`src/rtl/cpu_pkg.sv`:
```
// Shared definitions for the cpu_seq instruction sequencer: opcodes,
// register codes, instruction field layout, error codes and FSM states.
package cpu_pkg;

  typedef enum logic [2:0] {
    OP_MV   = 3'b000,
    OP_MVI  = 3'b001,
    OP_ADD  = 3'b010,
    OP_SUB  = 3'b011,
    OP_HALT = 3'b111
  } opcode_t;

  typedef enum logic [2:0] {R0, R1, R2, R3, R4, R5, R6, R7} reg_t;

  // Instruction word = {7'b0, op[2:0], rx[2:0], ry[2:0]}
  localparam int INSTR_W = 16;
  localparam int FIELD_W = 3;
  localparam int OP_LSB  = 6;
  localparam int RX_LSB  = 3;
  localparam int RY_LSB  = 0;

  localparam logic [1:0] ERR_NONE    = 2'b00;
  localparam logic [1:0] ERR_ILLEGAL = 2'b01;
  localparam logic [1:0] ERR_TIMEOUT = 2'b10;
  localparam logic [1:0] ERR_NO_IMM  = 2'b11;

  typedef enum logic [2:0] {
    S_IDLE, S_FETCH, S_ISSUE, S_IMM, S_WAIT, S_FIN, S_ERR
  } state_t;

  function automatic logic [FIELD_W-1:0] instr_op(input logic [INSTR_W-1:0] w);
    return w[OP_LSB +: FIELD_W];
  endfunction

  // Opcodes 100..110 are reserved; HALT is legal but never issued.
  function automatic logic op_legal(input logic [FIELD_W-1:0] op);
    return (op == OP_MV) || (op == OP_MVI) || (op == OP_ADD) ||
           (op == OP_SUB) || (op == OP_HALT);
  endfunction

  function automatic logic [INSTR_W-1:0] mk_instr(input logic [FIELD_W-1:0] op,
                                                  input logic [FIELD_W-1:0] rx,
                                                  input logic [FIELD_W-1:0] ry);
    logic [INSTR_W-1:0] w;
    w = '0;
    w[OP_LSB +: FIELD_W] = op;
    w[RX_LSB +: FIELD_W] = rx;
    w[RY_LSB +: FIELD_W] = ry;
    return w;
  endfunction

endpackage

```
`src/rtl/cpu_seq_prog_buf.sv`:
```
// Program buffer: DEPTH x 16 storage, one write port, registered read port.
// Contents are not reset; the write pointer lives in the sequencer.
module prog_buf #(
  parameter int DEPTH = 16
) (
  input  logic                     clock,
  input  logic                     we,
  input  logic [$clog2(DEPTH)-1:0] waddr,
  input  logic [15:0]              wdata,
  input  logic [$clog2(DEPTH)-1:0] raddr,
  output logic [15:0]              rdata
);
  import cpu_pkg::*;

  logic [INSTR_W-1:0] mem [DEPTH];

  // Write on demand, read every cycle with one cycle of latency.
  always_ff @(posedge clock) begin
    if (we) mem[waddr] <= wdata;
    rdata <= mem[raddr];
  end

endmodule

```
`src/rtl/cpu_seq.sv`:
```
// Instruction sequencer: holds a loaded program and issues it to the base
// processor over run/din/done, inserting mvi immediates and waiting for done.
module cpu_seq #(
  parameter int DEPTH = 16,
  parameter int TMO   = 15
) (
  input  logic                     clock,
  input  logic                     resetn,
  input  logic                     ld_valid,
  output logic                     ld_ready,
  input  logic [15:0]              ld_data,
  input  logic                     ld_clr,
  input  logic                     start,
  output logic                     busy,
  output logic                     fin,
  output logic                     err,
  output logic [1:0]               err_code,
  output logic [$clog2(DEPTH)-1:0] pc,
  output logic [7:0]               icnt,
  output logic                     cpu_run,
  output logic [15:0]              cpu_din,
  input  logic                     cpu_done
);
  import cpu_pkg::*;

  localparam int AW = $clog2(DEPTH);
  localparam int PW = AW + 1;
  localparam logic [7:0] TMO_LAST = 8'(TMO - 1);

  state_t         state;
  logic [PW-1:0]  wptr;
  logic           rdy_en;
  logic           full;
  logic           wr_en;
  logic [AW-1:0]  wr_addr;
  logic [AW-1:0]  rd_addr;
  logic [15:0]    rd_data;
  logic [PW-1:0]  pc_ext;
  logic [PW-1:0]  pc_inc_ext;
  logic [2:0]     op;
  logic [7:0]     tmr;

  assign full       = (wptr == PW'(DEPTH));
  assign busy       = (state != S_IDLE);
  // rdy_en keeps ld_ready low until the first clock after reset release.
  assign ld_ready   = rdy_en && !busy && !full;
  assign wr_en      = ld_valid && ld_ready && !ld_clr;
  assign wr_addr    = wptr[AW-1:0];
  // ISSUE pre-reads the word after the instruction so IMM has the immediate.
  assign rd_addr    = (state == S_ISSUE) ? pc + AW'(1) : pc;
  assign pc_ext     = {1'b0, pc};
  assign pc_inc_ext = pc_ext + PW'(1);
  assign op         = instr_op(rd_data);

  prog_buf #(.DEPTH(DEPTH)) u_buf (
    .clock (clock),
    .we    (wr_en),
    .waddr (wr_addr),
    .wdata (ld_data),
    .raddr (rd_addr),
    .rdata (rd_data)
  );

  // Write pointer: clear (IDLE only) beats a same-cycle load.
  always_ff @(posedge clock or negedge resetn) begin
    if (!resetn) begin
      wptr   <= '0;
      rdy_en <= 1'b0;
    end else begin
      rdy_en <= 1'b1;
      if (ld_clr && !busy) wptr <= '0;
      else if (wr_en)      wptr <= wptr + PW'(1);
    end
  end

  // Sequencer FSM with registered processor-side and status outputs.
  always_ff @(posedge clock or negedge resetn) begin
    if (!resetn) begin
      state    <= S_IDLE;
      pc       <= '0;
      icnt     <= '0;
      fin      <= 1'b0;
      err      <= 1'b0;
      err_code <= ERR_NONE;
      cpu_run  <= 1'b0;
      cpu_din  <= '0;
      tmr      <= '0;
    end else begin
      fin     <= 1'b0;
      cpu_run <= 1'b0;
      case (state)
        S_IDLE: begin
          if (start) begin
            pc       <= '0;
            icnt     <= '0;
            err      <= 1'b0;
            err_code <= ERR_NONE;
            if (wptr == '0) begin
              fin   <= 1'b1;
              state <= S_FIN;
            end else begin
              state <= S_FETCH;
            end
          end
        end
        S_FETCH: state <= S_ISSUE;
        S_ISSUE: begin
          tmr <= '0;
          if (op == OP_HALT || pc_ext == wptr) begin
            fin   <= 1'b1;
            state <= S_FIN;
          end else if (!op_legal(op)) begin
            err      <= 1'b1;
            err_code <= ERR_ILLEGAL;
            state    <= S_ERR;
          end else begin
            cpu_run <= 1'b1;
            cpu_din <= rd_data;
            if (op == OP_MVI) begin
              // The run pulse still goes out; the processor is reset anyway
              // before the next program if the immediate is missing.
              if (pc_inc_ext == wptr) begin
                err      <= 1'b1;
                err_code <= ERR_NO_IMM;
                state    <= S_ERR;
              end else begin
                state <= S_IMM;
              end
            end else begin
              state <= S_WAIT;
            end
          end
        end
        S_IMM: begin
          cpu_din <= rd_data;
          pc      <= pc + AW'(1);
          state   <= S_WAIT;
        end
        S_WAIT: begin
          if (cpu_done) begin
            if (icnt != 8'hFF) icnt <= icnt + 8'd1;
            // pc stays on the last instruction when the program runs out.
            if (pc_inc_ext == wptr) begin
              fin   <= 1'b1;
              state <= S_FIN;
            end else begin
              pc    <= pc + AW'(1);
              state <= S_FETCH;
            end
          end else if (tmr == TMO_LAST) begin
            err      <= 1'b1;
            err_code <= ERR_TIMEOUT;
            state    <= S_ERR;
          end else begin
            tmr <= tmr + 8'd1;
          end
        end
        S_FIN:   state <= S_IDLE;
        S_ERR:   state <= S_IDLE;
        default: state <= S_IDLE;
      endcase
    end
  end

endmodule

```
`config.mk`:
```
export PLATFORM = asap7
export DESIGN_NAME = cpu_seq
export DESIGN_NICKNAME = d
export VERILOG_FILES = /design/src/rtl/cpu_pkg.sv /design/src/rtl/cpu_seq_prog_buf.sv /design/src/rtl/cpu_seq.sv
export SDC_FILE = /design/constraint.sdc
export NUM_CORES = 1
export LEC_CHECK = 0
export CAP_MARGIN = 25
export CORE_ASPECT_RATIO = 1.2
export CORE_UTILIZATION = 40
export CORNER = TC
export DETAILED_ROUTE_END_ITERATION = 12
export DONT_BUFFER_PORTS = 1
export GPL_TIMING_DRIVEN = 1
export PLACE_DENSITY_LB_ADDON = 0.3
export SLEW_MARGIN = 10
export SYNTH_ARGS = -nofsm -noshare
export SYNTH_HDL_FRONTEND = slang
export SYNTH_HIERARCHICAL = 1
export SYNTH_MINIMUM_KEEP_SIZE = 0
export SYNTH_SLANG_ARGS = --single-unit
export TNS_END_PERCENT = 1
```
`constraint.sdc`:
```
# times in ps, capacitances in fF
create_clock -name clock -period 395 [get_ports clock]
set_clock_uncertainty 5 [all_clocks]
set_input_delay 79 -clock clock [delete_from_list [all_inputs] [get_ports clock]]
set_output_delay 79 -clock clock [all_outputs]
set_load 5 [all_outputs]
```
* Word-level counts from Yosys, hierarchy flattened
Memories as Yosys holds them, arrays and structs flattened. A register that Yosys moved wholly into a read port is not among the register bits. Cells that the tools add are included.
Storage, ports and cells: flip-flop bits (word level) 50, memories 1, logic and storage cells 125, bits in writable memories 256
Cells by class: muxes and demuxes 54, equal/unequal tests 25, add/sub/neg operators 5, reduce and logical (&&, ||, !) cells 29
Memories:
- u_buf.mem | depth 16, width 16, read ports 1, clocked after Yosys merged registers in 1, write ports 1, line cpu_seq_prog_buf.sv:15 | logic [INSTR_W-1:0] mem [DEPTH];
Operators with widths (count):
- 2-to-1 mux 8 bit | 5
- 2-to-1 mux 16 bit | 2
- case mux 16 bit (2 select lines) | 1
- case mux 8 bit (2 select lines) | 2
- 2-to-1 mux 3 bit | 9
- 2-to-1 mux 1 bit | 17
- adder 8 x 1 -> 8 bit (second input constant) | 2
- 2-to-1 mux 4 bit | 4
- != test 2 bit (second input constant) | 8
- case mux 3 bit (5 select lines) | 1
- 2-to-1 mux 2 bit | 7
- == test 3 x 2 -> 1 bit (second input constant) | 4
- case mux 4 bit (3 select lines) | 1
- 2-to-1 mux 5 bit | 2
- nonzero test 3 bit | 3
- == test 8 x 4 -> 1 bit (second input constant) | 1
- != test 8 bit (second input constant) | 1
- AND reduction 4 bit | 2
- nonzero test 2 bit | 4
- AND reduction 7 bit | 1
- == test 3 x 1 -> 1 bit (second input constant) | 2
- == test 3 bit (second input constant) | 2
- logical NOT 3 bit | 2
- != test 3 bit (second input constant) | 2
- 16 further kinds | 28

* Longest topological paths before layout
Gate-level depths: netlist of the first run.
word-level depth 8, gate-level depth with buffers 13, gate-level depth less buffers 9

* Hierarchy
The synthesis of the first run kept the hierarchy.
By module, submodules not included:
- prog_buf | times used 1, area each 181.404 um2, cells each 1383, sequential area each 79.315 um2
- cpu_seq | times used 1, area each 42.005 um2, cells each 302, sequential area each 18.954 um2

* Worst setup path after synthesis of the first run
Ideal clock, no wire load.
path kind reg-to-reg, from register state[2], to memory u_buf.mem[5][10], cell stages (with the launch flop) 13, setup slack -31.0 ps, data required time 372.0 ps, clock period less this slack 426.0 ps, arrival 403.0 ps, path through DFFASRHQNx1 > BUFx6f > AND3x4 > INVx2 > AOI211x1 > NAND3x1 > INVx1 > INVx2 > OR5x1 > BUFx3 > BUFx3 > NAND2x1 > OA21x2
Between the ends: cells in the longest elaborated chain, start to end 8
RTL lines:
- start, declared | line cpu_seq.sv:30 | state_t state;
- start signal, assigned | line cpu_seq.sv:79 | state <= S_IDLE;
- start signal, assigned | line cpu_seq.sv:100 | state <= S_FIN;
- start signal, assigned | line cpu_seq.sv:102 | state <= S_FETCH;
- nonzero test 3 bit | line cpu_seq.sv:44 | assign busy = (state != S_IDLE);
- net busy | line cpu_seq.sv:14 | output logic busy,
- logical NOT 1 bit | line cpu_seq.sv:46 | assign ld_ready = rdy_en && !busy && !full;
- logical AND 1 bit (2 in series) | line cpu_seq.sv:46
- net ld_ready | line cpu_seq.sv:10 | output logic ld_ready,
- logical AND 1 bit (2 in series) | line cpu_seq.sv:47 | assign wr_en = ld_valid && ld_ready && !ld_clr;
- net wr_en | line cpu_seq.sv:34 | logic wr_en;
- 2-to-1 mux 1 bit | line cpu_seq_prog_buf.sv:19 | if (we) mem[waddr] <= wdata;
- 2-to-1 mux 1 bit (not written as such) | line cpu_seq_prog_buf.sv:19
- end, declared | line cpu_seq_prog_buf.sv:15
The timed path passes the listed nets, and every way through them passes these cells.

* Final worst setup path of the first run
from register state[0], to memory u_buf.mem[2][5]
Between the ends: cells in the longest elaborated chain, start to end 8
RTL lines (line):
- nonzero test 3 bit | cpu_seq.sv:44
- net busy | cpu_seq.sv:14
- logical NOT 1 bit | cpu_seq.sv:46
- logical AND 1 bit (2 in series) | cpu_seq.sv:46
- logical AND 1 bit (2 in series) | cpu_seq.sv:47
- net wr_en | cpu_seq.sv:34
- 2-to-1 mux 1 bit | cpu_seq_prog_buf.sv:19
- 2-to-1 mux 1 bit (not written as such) | cpu_seq_prog_buf.sv:19
The timed path passes the listed nets, and every way through them passes these cells.

==> results.md, run 1 <==
* Status: completed
* Setup TNS at 0 ps
* H-tree depth at 1
* Die area at 657 µm²
* Clock tree buffer depth at 3
* Diodes inserted at 0
* Max VDD drop at 9290 µV
* Final period utilization at 0.985
* Vias at 14400
* Mapped Cells at 1685
* First-pass GRT wire length at 7080 µm
* Vias in the first global route at 12800
* CP required at 463 ps
* YS warnings at 33
* Fill count at 2636
* Tightest Pin Transition at 223 ps
* HP Class: input port to flip-flop
* Clk sinks at 322
* CTS tree: built
* Port bufs at 0
* Overall power at 3.59 mW
* DR WL/cell at 2.43 µm
* Setup WS post-layout at 5.93 ps
* DPL Wire Length at 2960 µm
* Initial drt markers at 435
* Final instance area at 237 µm²
* Unrepaired setup endpoints after global routing: yes
* Simple-Gate Fraction of Synth Area at 0.215
* Root buffer cell: BUFx8
* Vias per cell at 7.47
* Post-layout min period at 389 ps
* Adder-cell area share of the yosys netlist at 0
* Relative slew slack at 0.303
* Die W at 23.6 µm
* Initial Utilization at 0.404
* Sequential area share after synthesis at 0.440
* Die height at 27.9 µm
* Max-cap viol count at 0
* Distinct cells, synth at 47
* Final nets at 1748
* Share of cells above drive strength 1 at 0.312
* Routed Antenna Nets at 0
* Total CTS buffers at 19
* Worst Path Max Fanout at 22
* Final Max Slew Viols at 0
* Largest net degree at the start of global routing at 51
* XOR/XNOR Fraction of Synth Area at 0.00953
* Fin. Hold Viols at 0
* Num ports at 57
* Most frequent cells in the layout: NAND2x1 (301), DFFHQNx1 (272), INVx1 (196)
* Aggregate routed wire length at 4670 µm
* Cell Rows at 95
* CTS clk-pin slew, worst paths at 16 ps
* Synthesized area per cell at 0.133 µm²
* LEAKAGE at 221 nW
* Cell Area, Synth at 223 µm²
* Placed Area at 226 µm²
* Core ar. at 553 µm²
* CP Capture Type: flip-flop
* Max Clk Rate at 2570 MHz
* Setup Slack @ Placement at 11.5 ps
* DRC errors left at 0
* Most common cell after layout, fill and taps aside: NAND2x1
* DR pass1 iterations at 4
* Syn-to-layout area delta at 5.98%
* Routability cong. at 0.551
* Congestion Overflow GR at 0
* Largest family of logic cells by synthesized area: compound AO/OA/AOI/OAI gates
* Total Routing Usage GR at 0.0840
* Pwr per Cell Area at 15100 mW/mm²
* Critical Path Source Type: flip-flop
* Clock Latency Late Sink at 92 ps
* Post-synthesis compound-gate area fraction at 0.235
* Yosys reg bits at 322
* Final setup violation count at 0
* Worst setup path category: flip-flop to flip-flop
* Critical path arrival at 457 ps
-- cells in the mapped netlist, drive strengths merged --
library cell    n  area, µm²
AO21          127       11.1
NAND3           2      0.321
OR4             8      0.831
NAND2         303       26.6
AOI22           1      0.146
AND2           32       3.73
NOR2          118       10.4
DFFHQN        272       79.3
OA31            1      0.219
OAI21          11       1.28
OAI22           2      0.292
BUF           131       13.3
OR3            18       1.59
TIEHI           1     0.0437
AO32            3      0.350
AO221           2      0.292
AND4            2      0.219
OA211         134       15.6
INV           203       8.95
AND5            3      0.525
OR2            10      0.875
AOI211          3      0.525
OA21          170       17.4
XNOR2          11       1.81
AND3           20       2.23
OR5             7      0.816
XOR2            2      0.321
AO22            1      0.131
OA33           32       4.67
AOI21           5      0.583
DFFASRHQN      50       19.0
-- final timing paths --
check,startpoint,end,slack [ps],cells after the start
max in group asynchronous,resetn,wptr[1],308,1
worst max register to register,state[0],u_buf/mem[2][5],6,11
worst max-delay path,state[0],u_buf/mem[2][5],6,11
worst min-delay path,start,err_code[0],6,3
worst min register to register,u_buf/rdata[4],cpu_din[4],50,2
min in group asynchronous,resetn,cpu_din[12],21,1
-- worst max-delay path, cell delays in order (launching register included) --
cell	delay (ps)
DFFASRHQNx1	70
BUFx3	26
AND3x4	32
INVx5	14
AOI211x1	23
NAND3x1	21
INVx2	25
NAND2x2	16
OR4x1	49
BUFx6f	30
NAND2x1	21
OA21x2	24
-- final cells by class --
| cell class | instances | area (µm²) | share of cell area |
|---|---|---|---|
| Inverter | 203 | 9.03 | 0.0381 |
| Tap cell | 190 | 5.54 | 0.0234 |
| Clock buffer | 29 | 7.41 | 0.0313 |
| Sequential cell | 322 | 98.3 | 0.415 |
| Clock inverter | 3 | 0.335 | 0.00142 |
| Timing Repair Buffer | 101 | 11.0 | 0.0466 |
| Multi-Input combinational cell | 1028 | 103 | 0.435 |
| Tie cell | 51 | 2.23 | 0.00942 |
-- routing by layer --
layer  wire [µm]  vias to the layer above  track usage
M1             -                     5587            -
M2          1990                     8112        0.213
M3          2250                      658        0.171
M4           390                       40       0.0146
M5            50                        0      0.00881
M6             0                        0            0
M7             0                        -            0
-- per-stage QoR --
stage          instances  hold slack (ps)  utilization
2_1_floorplan       1735             50.7            -
3_3_place_gp        1865             53.4        0.409
3_5_place_dp        1865             53.6        0.409
4_1_cts             1921             2.95        0.426
5_1_grt             1927             2.89        0.428
6_report            1927             6.45        0.428
-- power by group --
part	switching [mW]	internal [mW]
Sequential	0.119	1.22
Clock	0.343	0.395
Combinational	0.702	0.806
Total	1.16	2.42
-- logic make-up after synthesis --
family	count (synthesis)
AND/OR/NAND/NOR	523
flip-flops	322
AO/OA/AOI/OAI	492
other	1
buffers and inverters	334
XOR/XNOR	13
-- registers in the layout (all words and copies together), names as in the netlist, 2 cells and up --
register / cells
u_buf/mem: 256
u_buf/rdata: 16
tmr: 8
cpu_din: 16
wptr: 5
state: 3
err_code: 2
pc: 4
icnt: 8
-- what timing repair did --
item,in CTS,in global routing
hold buffers,24,0
setup buffers,0,5
resized for setup,0,9
setup endpoints to repair,0,16
hold endpoints to repair,287,0
(Power assumes the default switching activity.)
==> inputs of run 2 (changes only) <==
- HOLD_SLACK_MARGIN: not set -> 12.0
- clock period: 395 -> 390 ps (I/O delays scaled with it)
==> results.md, run 2 (same netlist as run 1, synthesis figures left out) <==
* CTS clk-pin slew, worst paths at 16 ps (about the same)
* Final period utilization at 0.990 (+0.00482)
* Final setup violation count at 0 (unchanged)
* Largest reg by FF count: u_buf/mem
* Highest-delay cell along the critical path: DFFASRHQNx1
* Aggregate routed wire length at 4450 µm (-4.8%)
* Diodes inserted at 0 (unchanged)
* Worst path buffer plus inverter count at 3 (-1)
* Final nets at 1737 (-0.63%)
* WHS Path Cells at 3 (unchanged)
* HP Class: input port to flip-flop
* Initial drt markers at 348 (-20%)
* Relative slew slack at 0.286 (-0.0162)
* Placed Area at 226 µm² (-0.19%)
* Congestion Overflow GR at 0 (unchanged)
* Wl on M2 at 1910 µm (-3.8%)
* Delay-heaviest family, CP: simple AND/OR/NAND/NOR gates
* Setup TNS at 0 ps (unchanged)
* Clock tree buffer depth at 3 (unchanged)
* Worst R2R Setup Slack at 4 ps (-2 ps)
* First-pass GRT wire length at 6850 µm (-3.3%)
* Vias at 14200 (-1.2%)
* Syn-to-layout area delta at 5.50%
* Total CTS buffers at 19 (unchanged)
* Die height at 27.9 µm (unchanged)
* Total Routing Usage GR at 0.0802 (-0.00387)
* Port bufs at 0 (unchanged)
* R2R Path End: u_buf/rdata[13]
* LEAKAGE at 219 nW (-0.95%)
* Max Clk Rate at 2590 MHz (+0.79%)
* Num ports at 57 (unchanged)
* WHS Endpoint: wptr[3]
* Status: completed
* Post-layout min period at 386 ps (-3.04 ps)
* H-tree depth at 1 (unchanged)
* Routed Antenna Nets at 0 (unchanged)
* Area occupied by multi-input gates at 103 µm² (+0.11%)
* Core ar. at 553 µm² (unchanged)
* Max-cap viol count at 0 (unchanged)
* DRC errors left at 0 (unchanged)
* DPL Wire Length at 2860 µm (-3.3%)
* Largest registers: u_buf/mem (256), cpu_din (16), u_buf/rdata (16)
* Most common cell after layout, fill and taps aside: NAND2x1
* Initial Utilization at 0.404 (unchanged)
* Fill count at 2663 (+1.0%)
* Fin. Hold Viols at 0 (unchanged)
* Routability cong. at 0.552 (+0.20%)
* Root buffer cell: BUFx8
* Cell Rows at 95 (unchanged)
* Crit-path max cell delay at 66 ps (-4 ps)
* Max FFs per register at 256 (unchanged)
* Crit Reg-Reg Startpoint: state[0]
* Final Max Slew Viols at 0 (unchanged)
* Hold path startpoint: ld_clr
* FF+latch area at 98.3 µm² (unchanged)
* Vias per cell at 7.42 (-0.73%)
* CTS tree: built
* Die area at 657 µm² (unchanged)
* Die W at 23.6 µm (unchanged)
* Pwr per Cell Area at 15300 mW/mm² (+1.3%)
* Clk sinks at 322 (unchanged)
* Most frequent cells in the layout: NAND2x1 (301), DFFHQNx1 (272), INVx1 (195)
* CP required at 466 ps (+3 ps)
* Crit path top cell by count: AND2x4
* Worst Path Max Fanout at 32 (+45%)
* Worst setup path category: flip-flop to flip-flop
* Vias in the first global route at 12600 (-1.1%)
* Max VDD drop at 7460 µV (-20%)
* Worst reg-to-reg path cell count at 9 (-2)
* WL M4 at 307 µm (-21%)
* CP Capture Type: flip-flop
* Crit-path cells: INVx1 -> OR3x2 -> OR3x1 -> AND2x4 -> BUFx6f -> BUFx24 -> OA211x2 -> OA33x2 -> AND2x4
* Final instance area at 236 µm² (-0.45%)
* Share of cells above drive strength 1 at 0.310 (-0.00243)
* Largest net degree at the start of global routing at 64 (+25%)
* DR WL/cell at 2.32 µm (-4.3%)
* Critical Path Source Type: flip-flop
* Critical path arrival at 462 ps (+5 ps)
* DR pass1 iterations at 4 (unchanged)
* Clock Latency Late Sink at 89 ps (-3 ps)
* Tightest Pin Transition at 228 ps (+5.18 ps)
* Routed length on M3 at 2180 µm (-2.8%)
==> run 2: changes by cell type in the layout (fill, tap and decap cells not counted), moves of 4 or more <==
cell and change:
BUFx6f -8, BUFx10 +5, BUFx2 -4, INVx3 +4, INVx5 +4
==> run 2: cell type report <==
| class | count | area share |
|---|---|---|
| clock buffers | 25 | 0.0281 |
| clock inverters | 9 | 0.00365 |
| inverters | 203 | 0.0385 |
| multi-input cells | 1028 | 0.437 |
| flip-flops and latches | 322 | 0.417 |
| well taps | 190 | 0.0235 |
| tie cells | 51 | 0.00946 |
| repair buffers | 90 | 0.0427 |
==> run 2: worst max path at each step <==
stage	start	endpoint	slack, ps	cells past startpoint
after global placement	state[2]	u_buf/rdata[9]	4	11
after global routing	state[1]	u_buf/mem[5][5]	-5	11
final	state[0]	u_buf/rdata[13]	4	9
after detailed placement	state[2]	u_buf/rdata[9]	4	11
after CTS	state[0]	u_buf/rdata[12]	0.4	11
after floorplan	state[2]	u_buf/mem[4][10]	-8	12
==> run 2: routing by layer <==
layer	up-vias	part of all wire	GRT usage
M1	5566	-	-
M2	8017	0.43	0.200
M3	600	0.49	0.168
M4	42	0.069	0.0114
M5	0	0.010	0.00863
M6	0	0	0
M7	-	0	0
==> run 2: through the flow <==
step | setup slack [ps] | hold slack, ps | util | std cells | power [mW]
floorplan | -7.62 | 50.7 | - | 1735 | 2.75
global placement | 3.93 | 52.8 | 0.408 | 1858 | 2.88
detailed placement | 3.81 | 53.0 | 0.408 | 1858 | 2.88
CTS | 0.378 | 13.6 | 0.425 | 1916 | 3.62
global route | -4.80 | 12.4 | 0.426 | 1918 | 3.72
finish | 3.97 | 17.2 | 0.426 | 1918 | 3.61
==> run 2: what timing repair did <==
item                                    in CTS  in global routing
setup buffers                                3                  2
endpoints found under the hold margin      318                  0
resized for setup                            1                 14
endpoints found under the setup margin       4                 75
pin swaps                                    0                  1
hold buffers                                21                  0
==> run 2: power by group <==
| group | total, mW | switching [mW] | internal, mW | leakage, nW |
|---|---|---|---|---|
| clock network | 0.722 | 0.354 | 0.368 | 11.3 |
| logic | 1.54 | 0.722 | 0.816 | 141 |
| registers | 1.35 | 0.119 | 1.24 | 66.3 |
| total | 3.61 | 1.19 | 2.42 | 219 |
==> run 2: tightest hold or removal path: stages <==
cell	delay, ps
BUFx2	15
NAND2x1	14
AND3x1	18
==> inputs of run 3 (changes only) <==
- ABC_CLOCK_PERIOD_IN_PS: not set -> 390
- SETUP_SLACK_MARGIN: not set -> 20.0
- SLEW_MARGIN: 10 -> 20
==> results.md, run 3 (same netlist as run 1, synthesis figures left out) <==
* Pwr per Cell Area at 15000 mW/mm² (-2.2%)
* Die height at 27.9 µm (unchanged)
* Critical path arrival at 467 ps (+5 ps)
* Clk sinks at 322 (unchanged)
* Grt M3 use at 0.177 (+0.00906)
* Diodes inserted at 0 (unchanged)
* Die area at 657 µm² (unchanged)
* Routed Antenna Nets at 0 (unchanged)
* Max VDD drop at 7480 µV (+0.22%)
* CP required at 466 ps (about the same)
* DPL Wire Length at 2860 µm (unchanged)
* Status: complete, but fails checks
* Total CTS buffers at 19 (unchanged)
* Failing checks: setup timing
* CTS tree: built
* DRC errors left at 0 (unchanged)
* DR pass1 iterations at 4 (unchanged)
* Largest registers: u_buf/mem (256), cpu_din (16), u_buf/rdata (16)
* Vias at 14600 (+2.3%)
* GR peak layer: M2
* Final nets at 1762 (+1.4%)
* Core ar. at 553 µm² (unchanged)
* Setup WS post-layout at -1.68 ps (-5.65 ps)
* Placed cells at 1858 (unchanged)
* Core Util, Final at 0.440 (+0.0140)
* Aggregate routed wire length at 4740 µm (+6.5%)
* Final period utilization at 1.00 (+0.0145)
* Crit path from: pc[0]
* Critical Path Source Type: flip-flop
* Setup Slack @ Placement at 3.81 ps (unchanged)
* CP Capture Type: flip-flop
* Max-cap viol count at 0 (unchanged)
* Relative slew slack at 0.648 (+0.361)
* Share of cells above drive strength 1 at 0.357 (+0.0469)
* Most frequent cells in the layout: DFFHQNx1 (272), NAND2x1 (256), INVx1 (196)
* M2 Use GR at 0.209 (+0.00923)
* H-tree depth at 1 (unchanged)
* Unrepaired setup endpoints after global routing: yes
* Port bufs at 0 (unchanged)
* Largest net degree at the start of global routing at 64 (unchanged)
* Hold path startpoint: ld_clr
* HP Class: input port to flip-flop
* Num ports at 57 (unchanged)
* Total Routing Usage GR at 0.0852 (+0.00507)
* Clock tree buffer depth at 3 (unchanged)
* Worst setup path category: flip-flop to flip-flop
* GR Layer Usage M4 at 0.0154 (+0.00399)
* Crit Reg-Reg Startpoint: pc[0]
* Routability cong. at 0.552 (unchanged)
* Initial drt markers at 392 (+13%)
* Die W at 23.6 µm (unchanged)
* Largest reg by FF count: u_buf/mem
* Worst Path Max Fanout at 63 (+97%)
* Syn-to-layout area delta at 8.97%
* Initial Utilization at 0.404 (unchanged)
* Cell Rows at 95 (unchanged)
* Congestion Overflow GR at 0 (unchanged)
* Final hold slack at 17.2 ps (-0.0512 ps)
* Tightest Pin Transition at 113 ps (-116 ps)
* First-pass GRT wire length at 7170 µm (+4.7%)
* Final setup violation count at 3 (+3)
* Final Max Slew Viols at 0 (unchanged)
* Fin cells at 1943 (+1.3%)
* Vias in the first global route at 12900 (+2.1%)
* Clock Latency Late Sink at 91 ps (about the same)
* Vias per cell at 7.49 (+1.0%)
* Max Clk Rate at 2550 MHz (-1.4%)
* LEAKAGE at 234 nW (+7.0%)
* DR WL/cell at 2.44 µm (+5.2%)
* Post-layout min period at 392 ps (+5.65 ps)
* CTS clk-pin slew, worst paths at 16 ps (about the same)
* Fin. Hold Viols at 0 (unchanged)
* Most common cell after layout, fill and taps aside: DFFHQNx1
* Setup TNS at -3.43 ps (-3.43 ps)
* Root buffer cell: BUFx8
* Max FFs per register at 256 (unchanged)
==> run 3: cell types whose count changed in the layout (fill, tap and decap cells not counted), sizes merged <==
cell / previous run / this run
AND3: 20 / 22
BUF: 115 / 138
==> run 3: cell type report <==
cell class / instances / area [µm²]
clock buffer: 25 / 6.62
clock inverter: 9 / 0.860
fill: 2667 / 309
inverter: 203 / 9.04
multi-input combinational: 1030 / 107
sequential: 322 / 98.3
tap: 190 / 5.54
tie: 51 / 2.23
timing repair buffer: 113 / 13.7
==> run 3: report_power, final <==
part	switching, mW	internal [mW]	leakage, nW
Clock	0.354	0.368	11.3
Sequential	0.124	1.24	66.3
Combinational	0.731	0.839	157
Total	1.21	2.44	234
==> run 3: worst paths after layout <==
check	end	slack (ps)	depth (start not counted)
setup / recovery	u_buf/rdata[6]	-2	6
hold / removal	wptr[3]	17	3
setup reg to reg	u_buf/rdata[6]	-2	6
hold reg to reg	cpu_din[0]	52	2
max in group asynchronous	icnt[4]	294	5
min in group asynchronous	cpu_din[14]	25	4
==> run 3: layer usage <==
layer,wire (µm),vias up
M1,-,5620
M2,1980,8179
M3,2310,695
M4,378,62
M5,66,0
M6,0,0
M7,0,-
==> run 3: per-stage QoR <==
step	total power [mW]	cell area [µm²]
floorplan	2.75	226
global route	3.76	243
detailed placement	2.88	226
CTS	3.64	238
finish	3.65	243
global placement	2.88	226
==> run 3: timing repair <==
| item | CTS | global route |
|---|---|---|
| hold endpoints to repair | 318 | 41 |
| setup buffers | 13 | 1 |
| gates resized for setup | 21 | 81 |
| hold buffers | 25 | 5 |
| pin swaps | 5 | 51 |
| endpoints found under the setup margin | 72 | 213 |
| gates cloned | 5 | 0 |
==> run 3: worst max-delay path, stage by stage (launching register included) <==
cell and delay (ps):
DFFASRHQNx1 93, INVx2 38, XNOR2x2 47, BUFx8 36, OA211x2 67, OA33x2 45
AND2x4 22
